<file path="src/rtl/coord_clamp.sv">
// rtl/coord_clamp.sv - one-axis add-and-saturate to the last on-screen pixel
module coord_clamp #(
  parameter int W     = 9,
  parameter int LIMIT = 400
) (
  input  logic [W-1:0] i_base,
  input  logic [W-1:0] i_offset,
  output logic [W-1:0] o_coord
);

  localparam logic [W:0] MAX_C = (W+1)'(LIMIT - 1);

  logic [W:0] sum;

  // Sum carries one extra bit so an overflow saturates instead of wrapping to a low coordinate
  always_comb begin
    sum     = {1'b0, i_base} + {1'b0, i_offset};
    o_coord = (sum > MAX_C) ? MAX_C[W-1:0] : sum[W-1:0];
  end

endmodule

</file>
<file path="config.mk">
export PLATFORM = asap7
export DESIGN_NAME = coord_clamp
export DESIGN_NICKNAME = d
export VERILOG_FILES = /design/src/rtl/coord_clamp.sv
export SDC_FILE = /design/constraint.sdc
export NUM_CORES = 1
export LEC_CHECK = 0
export BUFFER_PORTS_ARGS = -buffer_cell BUFx2_ASAP7_75t_R
export CORE_MARGIN = 1
export CORE_UTILIZATION = 39
export CORNER = TC
export DETAILED_ROUTE_END_ITERATION = 10
export GPL_ROUTABILITY_DRIVEN = 0
export PLACE_DENSITY_LB_ADDON = 0.25
export SYNTH_ARGS = -nofsm -noshare
export SYNTH_HDL_FRONTEND = slang
export SYNTH_SLANG_ARGS = --single-unit
</file>
<file path="constraint.sdc">
# times in ps, capacitances in fF
create_clock -name vclk -period 740
set_clock_uncertainty 10 [all_clocks]
set_input_delay 74 -clock vclk [all_inputs]
set_output_delay 74 -clock vclk [all_outputs]
set_load 5 [all_outputs]
</file>
==> Implementation_results.wiki, run 1 <==
{| class="wikitable"
! Metric !! Value
|-
| Top Metal Used || M5
|-
| Number of iterations in the first detailed-routing pass || 2
|-
| Detailed-route wire length || 119 µm
|-
| Total via count in the routed design || 552
|-
| Seq_cells || 0
|-
| Final net count || 109
|-
| Signal arrival time at the worst endpoint || 398 ps
|-
| Die ar. || 39.7 µm²
|-
| Slew Viols, Final || 0
|-
| Filler Cell Count || 123
|-
| Antenna violation net count after detailed routing || 0
|-
| Critical-path maximum fanout || 7
|-
| Post-layout min period || 482 ps
|-
| Data required time at the worst endpoint || 656 ps
|-
| Share of layout cells above drive strength 1 || 0.678
|-
| Syn_nets || 81
|-
| Setup violations, final || 0
|-
| Largest area contributor in the netlist || XOR2x2
|-
| Crit Path Category || primary input to output pin
|-
| Tot GR Track Use || 0.0418
|-
| Sum of M3 wire segment lengths after detailed routing || 49 µm
|-
| Worst IR drop on VDD || 0.000699 V
|-
| Run status || completed
|-
| Vias in the first global route || 628
|-
| Count of warnings emitted by yosys || 1
|-
| Unrepaired setup endpoints after global routing || false
|-
| Wire length of the first global-routing pass || 237 µm
|-
| Clock buf count || 0
|-
| Number of primary I/O pins || 27
|-
| Power density over the cells || 2660 nW/µm²
|-
| M4 routed WL || 10 µm
|-
| Area contributors post-synth || XOR2x2 (11%), MAJx2 (9.1%), XNOR2x2 (8.9%)
|-
| HPWL reported at the end of detailed placement || 119 µm
|-
| Number of distinct standard cells referenced by the synthesized netlist || 23
|-
| Number of failing hold endpoints at the final stage || 0
|-
| Number of violations reported at the end of detailed-routing iteration 0 || 19
|-
| Total global routing overflow || 0
|-
| Setup Buffers After CTS || 0
|-
| Area of the core || 17.3 µm²
|-
| Yosys top cell area share || 0.111
|-
| DRC || 0
|-
| Max_cap viols || 0
|-
| WHS Path Cells || 4
|-
| Average routed wire per standard cell || 1.02 µm
|-
| Rel. slew slack || 0.825
|-
| Count of inserted antenna diode cells || 0
|-
| Number of standard-cell rows in the floorplan || 15
|-
| Crit. End Element || output pin
|-
| Sequential Area || 0 µm²
|-
| Portion of the post-synthesis area used by sequential elements || 0
|-
| Most common cell in the synthesized netlist || AND2x2
|-
| Critical Path Source Type || primary input
|-
| Transition time of the tightest slew-check pin || 56.0 ps
|-
| Final worst path period share || 0.651
|-
| Total of hold buffers inserted after clock tree synthesis || 0
|-
| Initial Util || 0.418
|-
| Cell type of the slowest stage on the worst timing path || XNOR2x2
|-
| Largest stage delay on the critical path || 37 ps
|-
| Total negative slack for setup checks || 0 ps
|-
| Final Power || 0.0266 mW
|-
| CP Cell Sequence || BUFx2, NAND2x1, FAx1, INVx1, FAx1, MAJx2, MAJx2, OA21x2, XNOR2x2, AO211x2, AND2x2, BUFx2
|-
| Chip Width || 6.30 µm
|-
| Endpoint of the worst hold path || o_coord[0]
|-
| Height of the die || 6.30 µm
|-
| Min-delay src || i_offset[0]
|-
| Max Fclk || 2.08 GHz
|-
| Port Buffers || 27
|-
| Avg Synthesized Cell Area || 0.118 µm²
|-
| Via density per instance || 4.72
|-
| Post-cts gate resize count || 0
|-
| Pin count of the biggest net entering global routing || 8
|-
| Post-route M2 wirelength || 44 µm
|-
| Synthesized cell area || 7.22 µm²
|-
| Synthesized instance count || 61
|-
| LEAKAGE || 6.97 nW
|-
| Min-Delay Path Class || primary input to output pin
|-
| Area growth from synthesis to final layout || 38.4%
|}
-- layer usage --
layer / up-vias / GRT usage
M1: 248 / -
M2: 263 / 0.0896
M3: 27 / 0.0782
M4: 14 / 0.0124
M5: 0 / 0.0242
M6: 0 / 0
M7: - / 0
-- placed cells by master (no fill, tap or decap) --
master	n
BUFx2	27
AND2x2	6
INVx1	5
NAND2x1	5
MAJx2	5
XOR2x2	5
NOR2x1	5
OR2x2	4
XNOR2x2	4
OA21x2	2
AO22x1	2
OA211x2	2
XNOR2x1	2
AO211x2	2
NAND3x1	2
FAx1	2
AO21x1	1
OA22x2	1
INVx2	1
XOR2x1	1
AOI211x1	1
AND3x1	1
AND4x1	1
-- stage by stage --
step,setup slack [ps],cell area (µm²),utilization,std cells,hold WS (ps)
global route,243,9.99,0.578,117,216
global placement,258,9.99,0.578,117,212
detailed placement,256,9.99,0.578,117,213
CTS,256,9.99,0.578,117,213
finish,258,9.99,0.578,117,212
floorplan,302,7.22,-,61,179
-- how the worst max path moves through the flow --
stage / slack [ps] / cells past startpoint / endpoint / startpoint
finish: 258 / 12 / o_coord[5] / i_base[0]
global route: 243 / 12 / o_coord[5] / i_offset[0]
CTS: 256 / 12 / o_coord[5] / i_base[0]
detailed placement: 256 / 12 / o_coord[5] / i_base[0]
global placement: 258 / 12 / o_coord[5] / i_base[0]
floorplan: 302 / 10 / o_coord[0] / i_offset[1]
-- report_power, final --
group,internal [mW],switching [mW]
Clock,0,0
Combinational,0.0124,0.0142
Sequential,0,0
-- cells by family (layout without fill, tap and decap cells) --
group	Yosys count	in the layout	synth area share
compound gates	11	11	0.218
xor+xnor	12	12	0.273
fa+ha+maj	7	7	0.147
buf+inv	7	33	0.0485
simple gates	24	24	0.313
-- final cells by class --
| class | instances | area [µm²] | area share |
|---|---|---|---|
| inverter | 6 | 0.277 | 0.0277 |
| timing repair buffer | 27 | 1.97 | 0.197 |
| tap | 30 | 0.875 | 0.0876 |
| multi-input combinational | 54 | 6.87 | 0.688 |
-- worst max-delay path: cells and delay by family --
| kind | cells | cell delay (ps) |
|---|---|---|
| xor gates and xnor gates | 1 | 37 |
| and+or+nand+nor | 2 | 38 |
| buffers and inverters | 3 | 63 |
| AOI/OAI and AO/OA | 2 | 58 |
| adders and majority gates | 4 | 124 |
(Power assumes the default switching activity.)
==> inputs of run 2 (changes only) <==
- clock period: 740 -> 450 ps (I/O delays scaled with it)
==> run 2 against run 1 <==
Clock-buffer cell count is the same. Sequential cell count unchanged. Final cell count unchanged. Worst hold slack worse by 58 ps. Via count rose by 3.1%. Combinational power increased by 64%. First-iteration DRC count fell by 84%. Sequential share of layout area unchanged. Non-clock buffer count unchanged. Critical path type unchanged. Critical endpoint is now o_coord[4]. Largest power group unchanged. Highest routed layer unchanged.
==> Implementation_results.wiki, run 2 (synthesized netlist as in run 1, its figures left out) <==
{| class="wikitable"
! Metric !! Value
|-
| Most congested layer reported by global routing || M2 (unchanged)
|-
| Area of the core || 17.3 µm² (unchanged)
|-
| Height of the die || 6.30 µm (unchanged)
|-
| GR M2 Demand/Resource || 0.0832 (was 0.0896)
|-
| Sum of M3 wire segment lengths after detailed routing || 48 µm (was 49 µm)
|-
| Total via count in the routed design || 569 (was 552)
|-
| Multi-input combinational cell area || 6.87 µm² (unchanged)
|-
| Initial Util || 0.418 (unchanged)
|-
| Critical-path maximum fanout || 7 (unchanged)
|-
| Post-layout min period || 425 ps
|-
| Reg power frac || 0 (about the same)
|-
| Minimum setup slack after placement || 22.5 ps (was 256 ps)
|-
| Total negative slack for setup checks || 0 ps (unchanged)
|-
| Unrepaired setup endpoints after global routing || false (unchanged)
|-
| Power density over the cells || 4380 nW/µm² (was 2660 nW/µm²)
|-
| Rel. slew slack || 0.825 (about the same)
|-
| Seq_cells || 0 (unchanged)
|-
| HPWL reported at the end of detailed placement || 119 µm (about the same)
|-
| Min-delay src || i_offset[0] (unchanged)
|-
| Signal arrival time at the worst endpoint || 370 ps (was 398 ps)
|-
| Max Fclk || 2.35 GHz
|-
| Sequential Area || 0 µm² (unchanged)
|-
| Switching power summed over all nets || 0.0234 mW (was 0.0142 mW)
|-
| Final net count || 109 (unchanged)
|-
| Share of power burned in combinational logic || 1.000 (about the same)
|-
| Filler Cell Count || 119 (was 123)
|-
| Count of inserted antenna diode cells || 0 (unchanged)
|-
| Final critical-path setup slack || 25.2 ps (was 258 ps)
|-
| Antenna violation net count after detailed routing || 0 (unchanged)
|-
| Leading cell type in the layout, fill and taps excluded || BUFx2 (unchanged)
|-
| Area of placed instances || 9.99 µm² (unchanged)
|-
| Number of primary I/O pins || 27 (unchanged)
|-
| LEAKAGE || 6.97 nW (unchanged)
|-
| Die ar. || 39.7 µm² (unchanged)
|-
| Total of hold buffers inserted after clock tree synthesis || 0 (unchanged)
|-
| Crit Path Category || primary input to output pin (unchanged)
|-
| CP Launch Point || i_base[0] (unchanged)
|-
| Slew Viols, Final || 0 (unchanged)
|-
| Final worst path period share || 0.944
|-
| Average routed wire per standard cell || 1.02 µm (unchanged)
|-
| Clock buf count || 0 (unchanged)
|-
| Run status || completed (unchanged)
|-
| Placed cell count || 117 (unchanged)
|-
| Share of layout cells above drive strength 1 || 0.678 (unchanged)
|-
| Most used cells in the layout excluding fill and tap cells || BUFx2 (27), AND2x2 (6) (unchanged)
|-
| Via density per instance || 4.86 (was 4.72)
|-
| Post-route M2 wirelength || 45 µm (was 44 µm)
|-
| Number of standard-cell rows in the floorplan || 15 (unchanged)
|-
| Detailed-route wire length || 119 µm (unchanged)
|-
| Number of failing hold endpoints at the final stage || 0 (unchanged)
|-
| Data required time at the worst endpoint || 395 ps (was 656 ps)
|-
| Routing usage on M4 || 0.0134 (was 0.0124)
|-
| Port Buffers || 27 (unchanged)
|-
| Clock share of power || 0 (about the same)
|-
| Switching share of power || 0.534 (about the same)
|-
| Chip Width || 6.30 µm (unchanged)
|-
| Worst IR drop on VDD || 0.00148 V (was 0.000699 V)
|-
| M4 routed WL || 10 µm (unchanged)
|-
| Area growth from synthesis to final layout || 38.4% (unchanged)
|-
| Critical Path Source Type || primary input (unchanged)
|-
| Pin count of the biggest net entering global routing || 8 (unchanged)
|-
| Number of iterations in the first detailed-routing pass || 2 (unchanged)
|-
| Setup violations, final || 0 (unchanged)
|-
| Post-cts gate resize count || 0 (unchanged)
|-
| Wire length of the first global-routing pass || 214 µm (was 237 µm)
|-
| Min-Delay Path Class || primary input to output pin (unchanged)
|-
| Post-layout instance area || 9.99 µm² (unchanged)
|-
| Max_cap viols || 0 (unchanged)
|-
| Transition time of the tightest slew-check pin || 56.0 ps (about the same)
|-
| Tot GR Track Use || 0.0378 (was 0.0418)
|-
| Setup Buffers After CTS || 0 (unchanged)
|-
| Int Pwr || 0.0204 mW (was 0.0124 mW)
|-
| M3 capacity usage during global routing || 0.0665 (was 0.0782)
|-
| Crit. End Element || output pin (unchanged)
|-
| DRC || 0 (unchanged)
|-
| Number of violations reported at the end of detailed-routing iteration 0 || 3 (was 19)
|-
| Vias in the first global route || 604 (was 628)
|-
| Total global routing overflow || 0 (unchanged)
|-
| Filler-free cell count of the finished design || 117 (unchanged)
|}
==> run 2: cell counts in the layout (fill, tap and decap cells not counted) <==
Identical to the previous run, type by type.
==> run 2: cell type report <==
cell class,instances,share of cell area
multi-input cells,54,0.688
well taps,30,0.0876
repair buffers,27,0.197
inverters,6,0.0277
==> run 2: worst paths after layout <==
path	slack (ps)	to	depth (start not counted)
min	154	o_coord[0]	4
max	25	o_coord[4]	12
==> run 2: critical path: stages <==
cell and delay (ps):
BUFx2 17, NAND2x1 12, FAx1 30, INVx1 20
FAx1 35, MAJx2 33, MAJx2 27, OA21x2 24
XNOR2x2 37, AO211x2 35, AND2x2 26, BUFx2 26
==> run 2: stage by stage <==
stage	power [mW]	hold WS [ps]	utilization
2_1_floorplan	0.0341	121	-
3_3_place_gp	0.0440	154	0.578
3_5_place_dp	0.0442	154	0.578
4_1_cts	0.0443	154	0.578
5_1_grt	0.0457	157	0.578
6_report	0.0437	154	0.578
==> run 2: power by group through the flow <==
stage	Sequential [mW]	Clock (mW)	Combinational (mW)
after floorplan	0	0	0.0341
after global placement	0	0	0.0440
after detailed placement	0	0	0.0442
after CTS	0	0	0.0443
after global routing	0	0	0.0457
final	0	0	0.0437
==> run 2: per-layer routing <==
| layer | part of all wire | up-vias |
|---|---|---|
| M4 | 0.084 | 14 |
| M1 | - | 249 |
| M7 | 0 | - |
| M5 | 0.11 | 0 |
| M3 | 0.40 | 31 |
| M2 | 0.38 | 275 |
| M6 | 0 | 0 |
==> inputs of run 3 (changes only) <==
- clock period: 450 -> 485 ps (I/O delays scaled with it)
==> run 3 against run 2 <==
Non-clock buffer count stayed put. Final cell count unchanged. Global-route usage rose by 0.23 points. Critical path depth stayed put. Setup slack better by 28 ps. First-iteration DRC count rose to 3.3 times the previous value. Via count increased by 1.4%. Sequential cell count unchanged. Total power fell by 7.2%. Sequential share of layout area stayed put. Combinational power shrank 7.1%. Wire length rose by 2.5%.
==> Implementation_results.wiki, run 3 (synthesized netlist as in run 1, its figures left out) <==
{| class="wikitable"
! Metric !! Value
|-
| Run status || completed (unchanged)
|-
| Average routed wire per standard cell || 1.04 µm (was 1.02 µm)
|-
| Number of standard-cell rows in the floorplan || 15 (unchanged)
|-
| Detailed-route wire length || 122 µm (was 119 µm)
|-
| LEAKAGE || 6.97 nW (unchanged)
|-
| Via density per instance || 4.93 (was 4.86)
|-
| Total global routing overflow || 0 (unchanged)
|-
| Number of violations reported at the end of detailed-routing iteration 0 || 10 (was 3)
|-
| Largest stage delay on the critical path || 37 ps (about the same)
|-
| Leading cell type in the layout, fill and taps excluded || BUFx2 (unchanged)
|-
| Vias in the first global route || 596 (was 604)
|-
| M4 routed WL || 9 µm (was 10 µm)
|-
| DRC || 0 (unchanged)
|-
| Delay-heaviest family, CP || adder cells (unchanged)
|-
| Switching share of power || 0.535 (was 0.534)
|-
| Crit Path Category || primary input to output pin (unchanged)
|-
| Height of the die || 6.30 µm (unchanged)
|-
| Total via count in the routed design || 577 (was 569)
|-
| Final Power || 0.0406 mW (was 0.0437 mW)
|-
| Post-cts gate resize count || 0 (unchanged)
|-
| Setup Buffers After CTS || 0 (unchanged)
|-
| Number of failing hold endpoints at the final stage || 0 (unchanged)
|-
| Reg power frac || 0 (about the same)
|-
| Signal arrival time at the worst endpoint || 373 ps (was 370 ps)
|-
| Max_cap viols || 0 (unchanged)
|-
| Tot GR Track Use || 0.0402 (was 0.0378)
|-
| Number of buffer and inverter stages on the critical path || 3 (unchanged)
|-
| Slew Viols, Final || 0 (unchanged)
|-
| Int Pwr || 0.0189 mW (was 0.0204 mW)
|-
| Worst IR drop on VDD || 0.00109 V (was 0.00148 V)
|-
| Rel. slew slack || 0.826 (was 0.825)
|-
| Post-route M2 wirelength || 43 µm (was 45 µm)
|-
| Chip Width || 6.30 µm (unchanged)
|-
| Seq_cells || 0 (unchanged)
|-
| Area growth from synthesis to final layout || 38.4% (unchanged)
|-
| Most used cells in the layout excluding fill and tap cells || BUFx2 (27), AND2x2 (6) (unchanged)
|-
| Min-Delay Path Class || primary input to output pin (unchanged)
|-
| Total of hold buffers inserted after clock tree synthesis || 0 (unchanged)
|-
| Setup violations, final || 0 (unchanged)
|-
| Unrepaired setup endpoints after global routing || false (unchanged)
|-
| Number of primary I/O pins || 27 (unchanged)
|-
| Port Buffers || 27 (unchanged)
|-
| Antenna violation net count after detailed routing || 0 (unchanged)
|-
| Die ar. || 39.7 µm² (unchanged)
|-
| Share of power burned in combinational logic || 1.000 (about the same)
|-
| Count of inserted antenna diode cells || 0 (unchanged)
|-
| Post-layout min period || 432 ps
|-
| Area of the core || 17.3 µm² (unchanged)
|-
| Share of layout cells above drive strength 1 || 0.678 (unchanged)
|-
| Pin count of the biggest net entering global routing || 8 (unchanged)
|-
| Max Fclk || 2.32 GHz
|-
| HPWL reported at the end of detailed placement || 121 µm (was 119 µm)
|-
| Number of iterations in the first detailed-routing pass || 2 (unchanged)
|-
| Filler Cell Count || 122 (was 119)
|-
| Cell type of the slowest stage on the worst timing path || XNOR2x2 (unchanged)
|-
| Clock share of power || 0 (about the same)
|-
| Critical Path Source Type || primary input (unchanged)
|-
| Initial Util || 0.418 (unchanged)
|-
| CP Cell Sequence || BUFx2, NAND2x1, FAx1, INVx1, FAx1, MAJx2, MAJx2, OA21x2, XNOR2x2, AO211x2, AND2x2, BUFx2 (unchanged)
|-
| Final net count || 109 (unchanged)
|-
| Transition time of the tightest slew-check pin || 55.6 ps (was 56.0 ps)
|-
| Clock buf count || 0 (unchanged)
|-
| Sum of M3 wire segment lengths after detailed routing || 55 µm (was 48 µm)
|-
| Wire length of the first global-routing pass || 226 µm (was 214 µm)
|-
| Critical-path maximum fanout || 7 (unchanged)
|-
| Power density over the cells || 4060 nW/µm² (was 4380 nW/µm²)
|-
| Crit. End Element || output pin (unchanged)
|-
| Sequential Area || 0 µm² (unchanged)
|-
| Data required time at the worst endpoint || 427 ps (was 395 ps)
|-
| Switching power summed over all nets || 0.0217 mW (was 0.0234 mW)
|-
| Final worst path period share || 0.890
|-
| Total negative slack for setup checks || 0 ps (unchanged)
|}
[run 3: cell counts in the layout (fill, tap and decap cells not counted)]
Identical to the previous run, type by type.
[run 3: worst paths after layout]
path	cells after the start	from	to	slack, ps
max	12	i_base[0]	o_coord[5]	53
min	4	i_offset[0]	o_coord[0]	162
[run 3: power by group through the flow]
stage / combinational [mW] / clock [mW] / sequential [mW]
2_1_floorplan: 0.0316 / 0 / 0
3_3_place_gp: 0.0408 / 0 / 0
3_5_place_dp: 0.0410 / 0 / 0
4_1_cts: 0.0411 / 0 / 0
5_1_grt: 0.0424 / 0 / 0
6_report: 0.0406 / 0 / 0
[run 3: metal layers]
layer / up-vias / GRT usage / part of all wire
M1: 250 / - / -
M2: 286 / 0.0886 / 0.35
M3: 27 / 0.0727 / 0.45
M4: 14 / 0.0124 / 0.074
M5: 0 / 0.0232 / 0.11
M6: 0 / 0 / 0
M7: - / 0 / 0
[run 3: stage by stage]
stage	setup WS, ps	hold WS [ps]	utilization	instances	instance area, µm²
final	53.3	162	0.578	117	9.99
after global routing	42.4	164	0.578	117	9.99
after CTS	49.6	162	0.578	117	9.99
after detailed placement	50.1	162	0.578	117	9.99
after global placement	53.2	161	0.578	117	9.99
after floorplan	98.2	128	-	61	7.22
[run 3: cell type report]
class / instances / area (µm²) / area share
inverter: 6 / 0.277 / 0.0277
timing repair buffer: 27 / 1.97 / 0.197
tap: 30 / 0.875 / 0.0876
multi-input combinational: 54 / 6.87 / 0.688
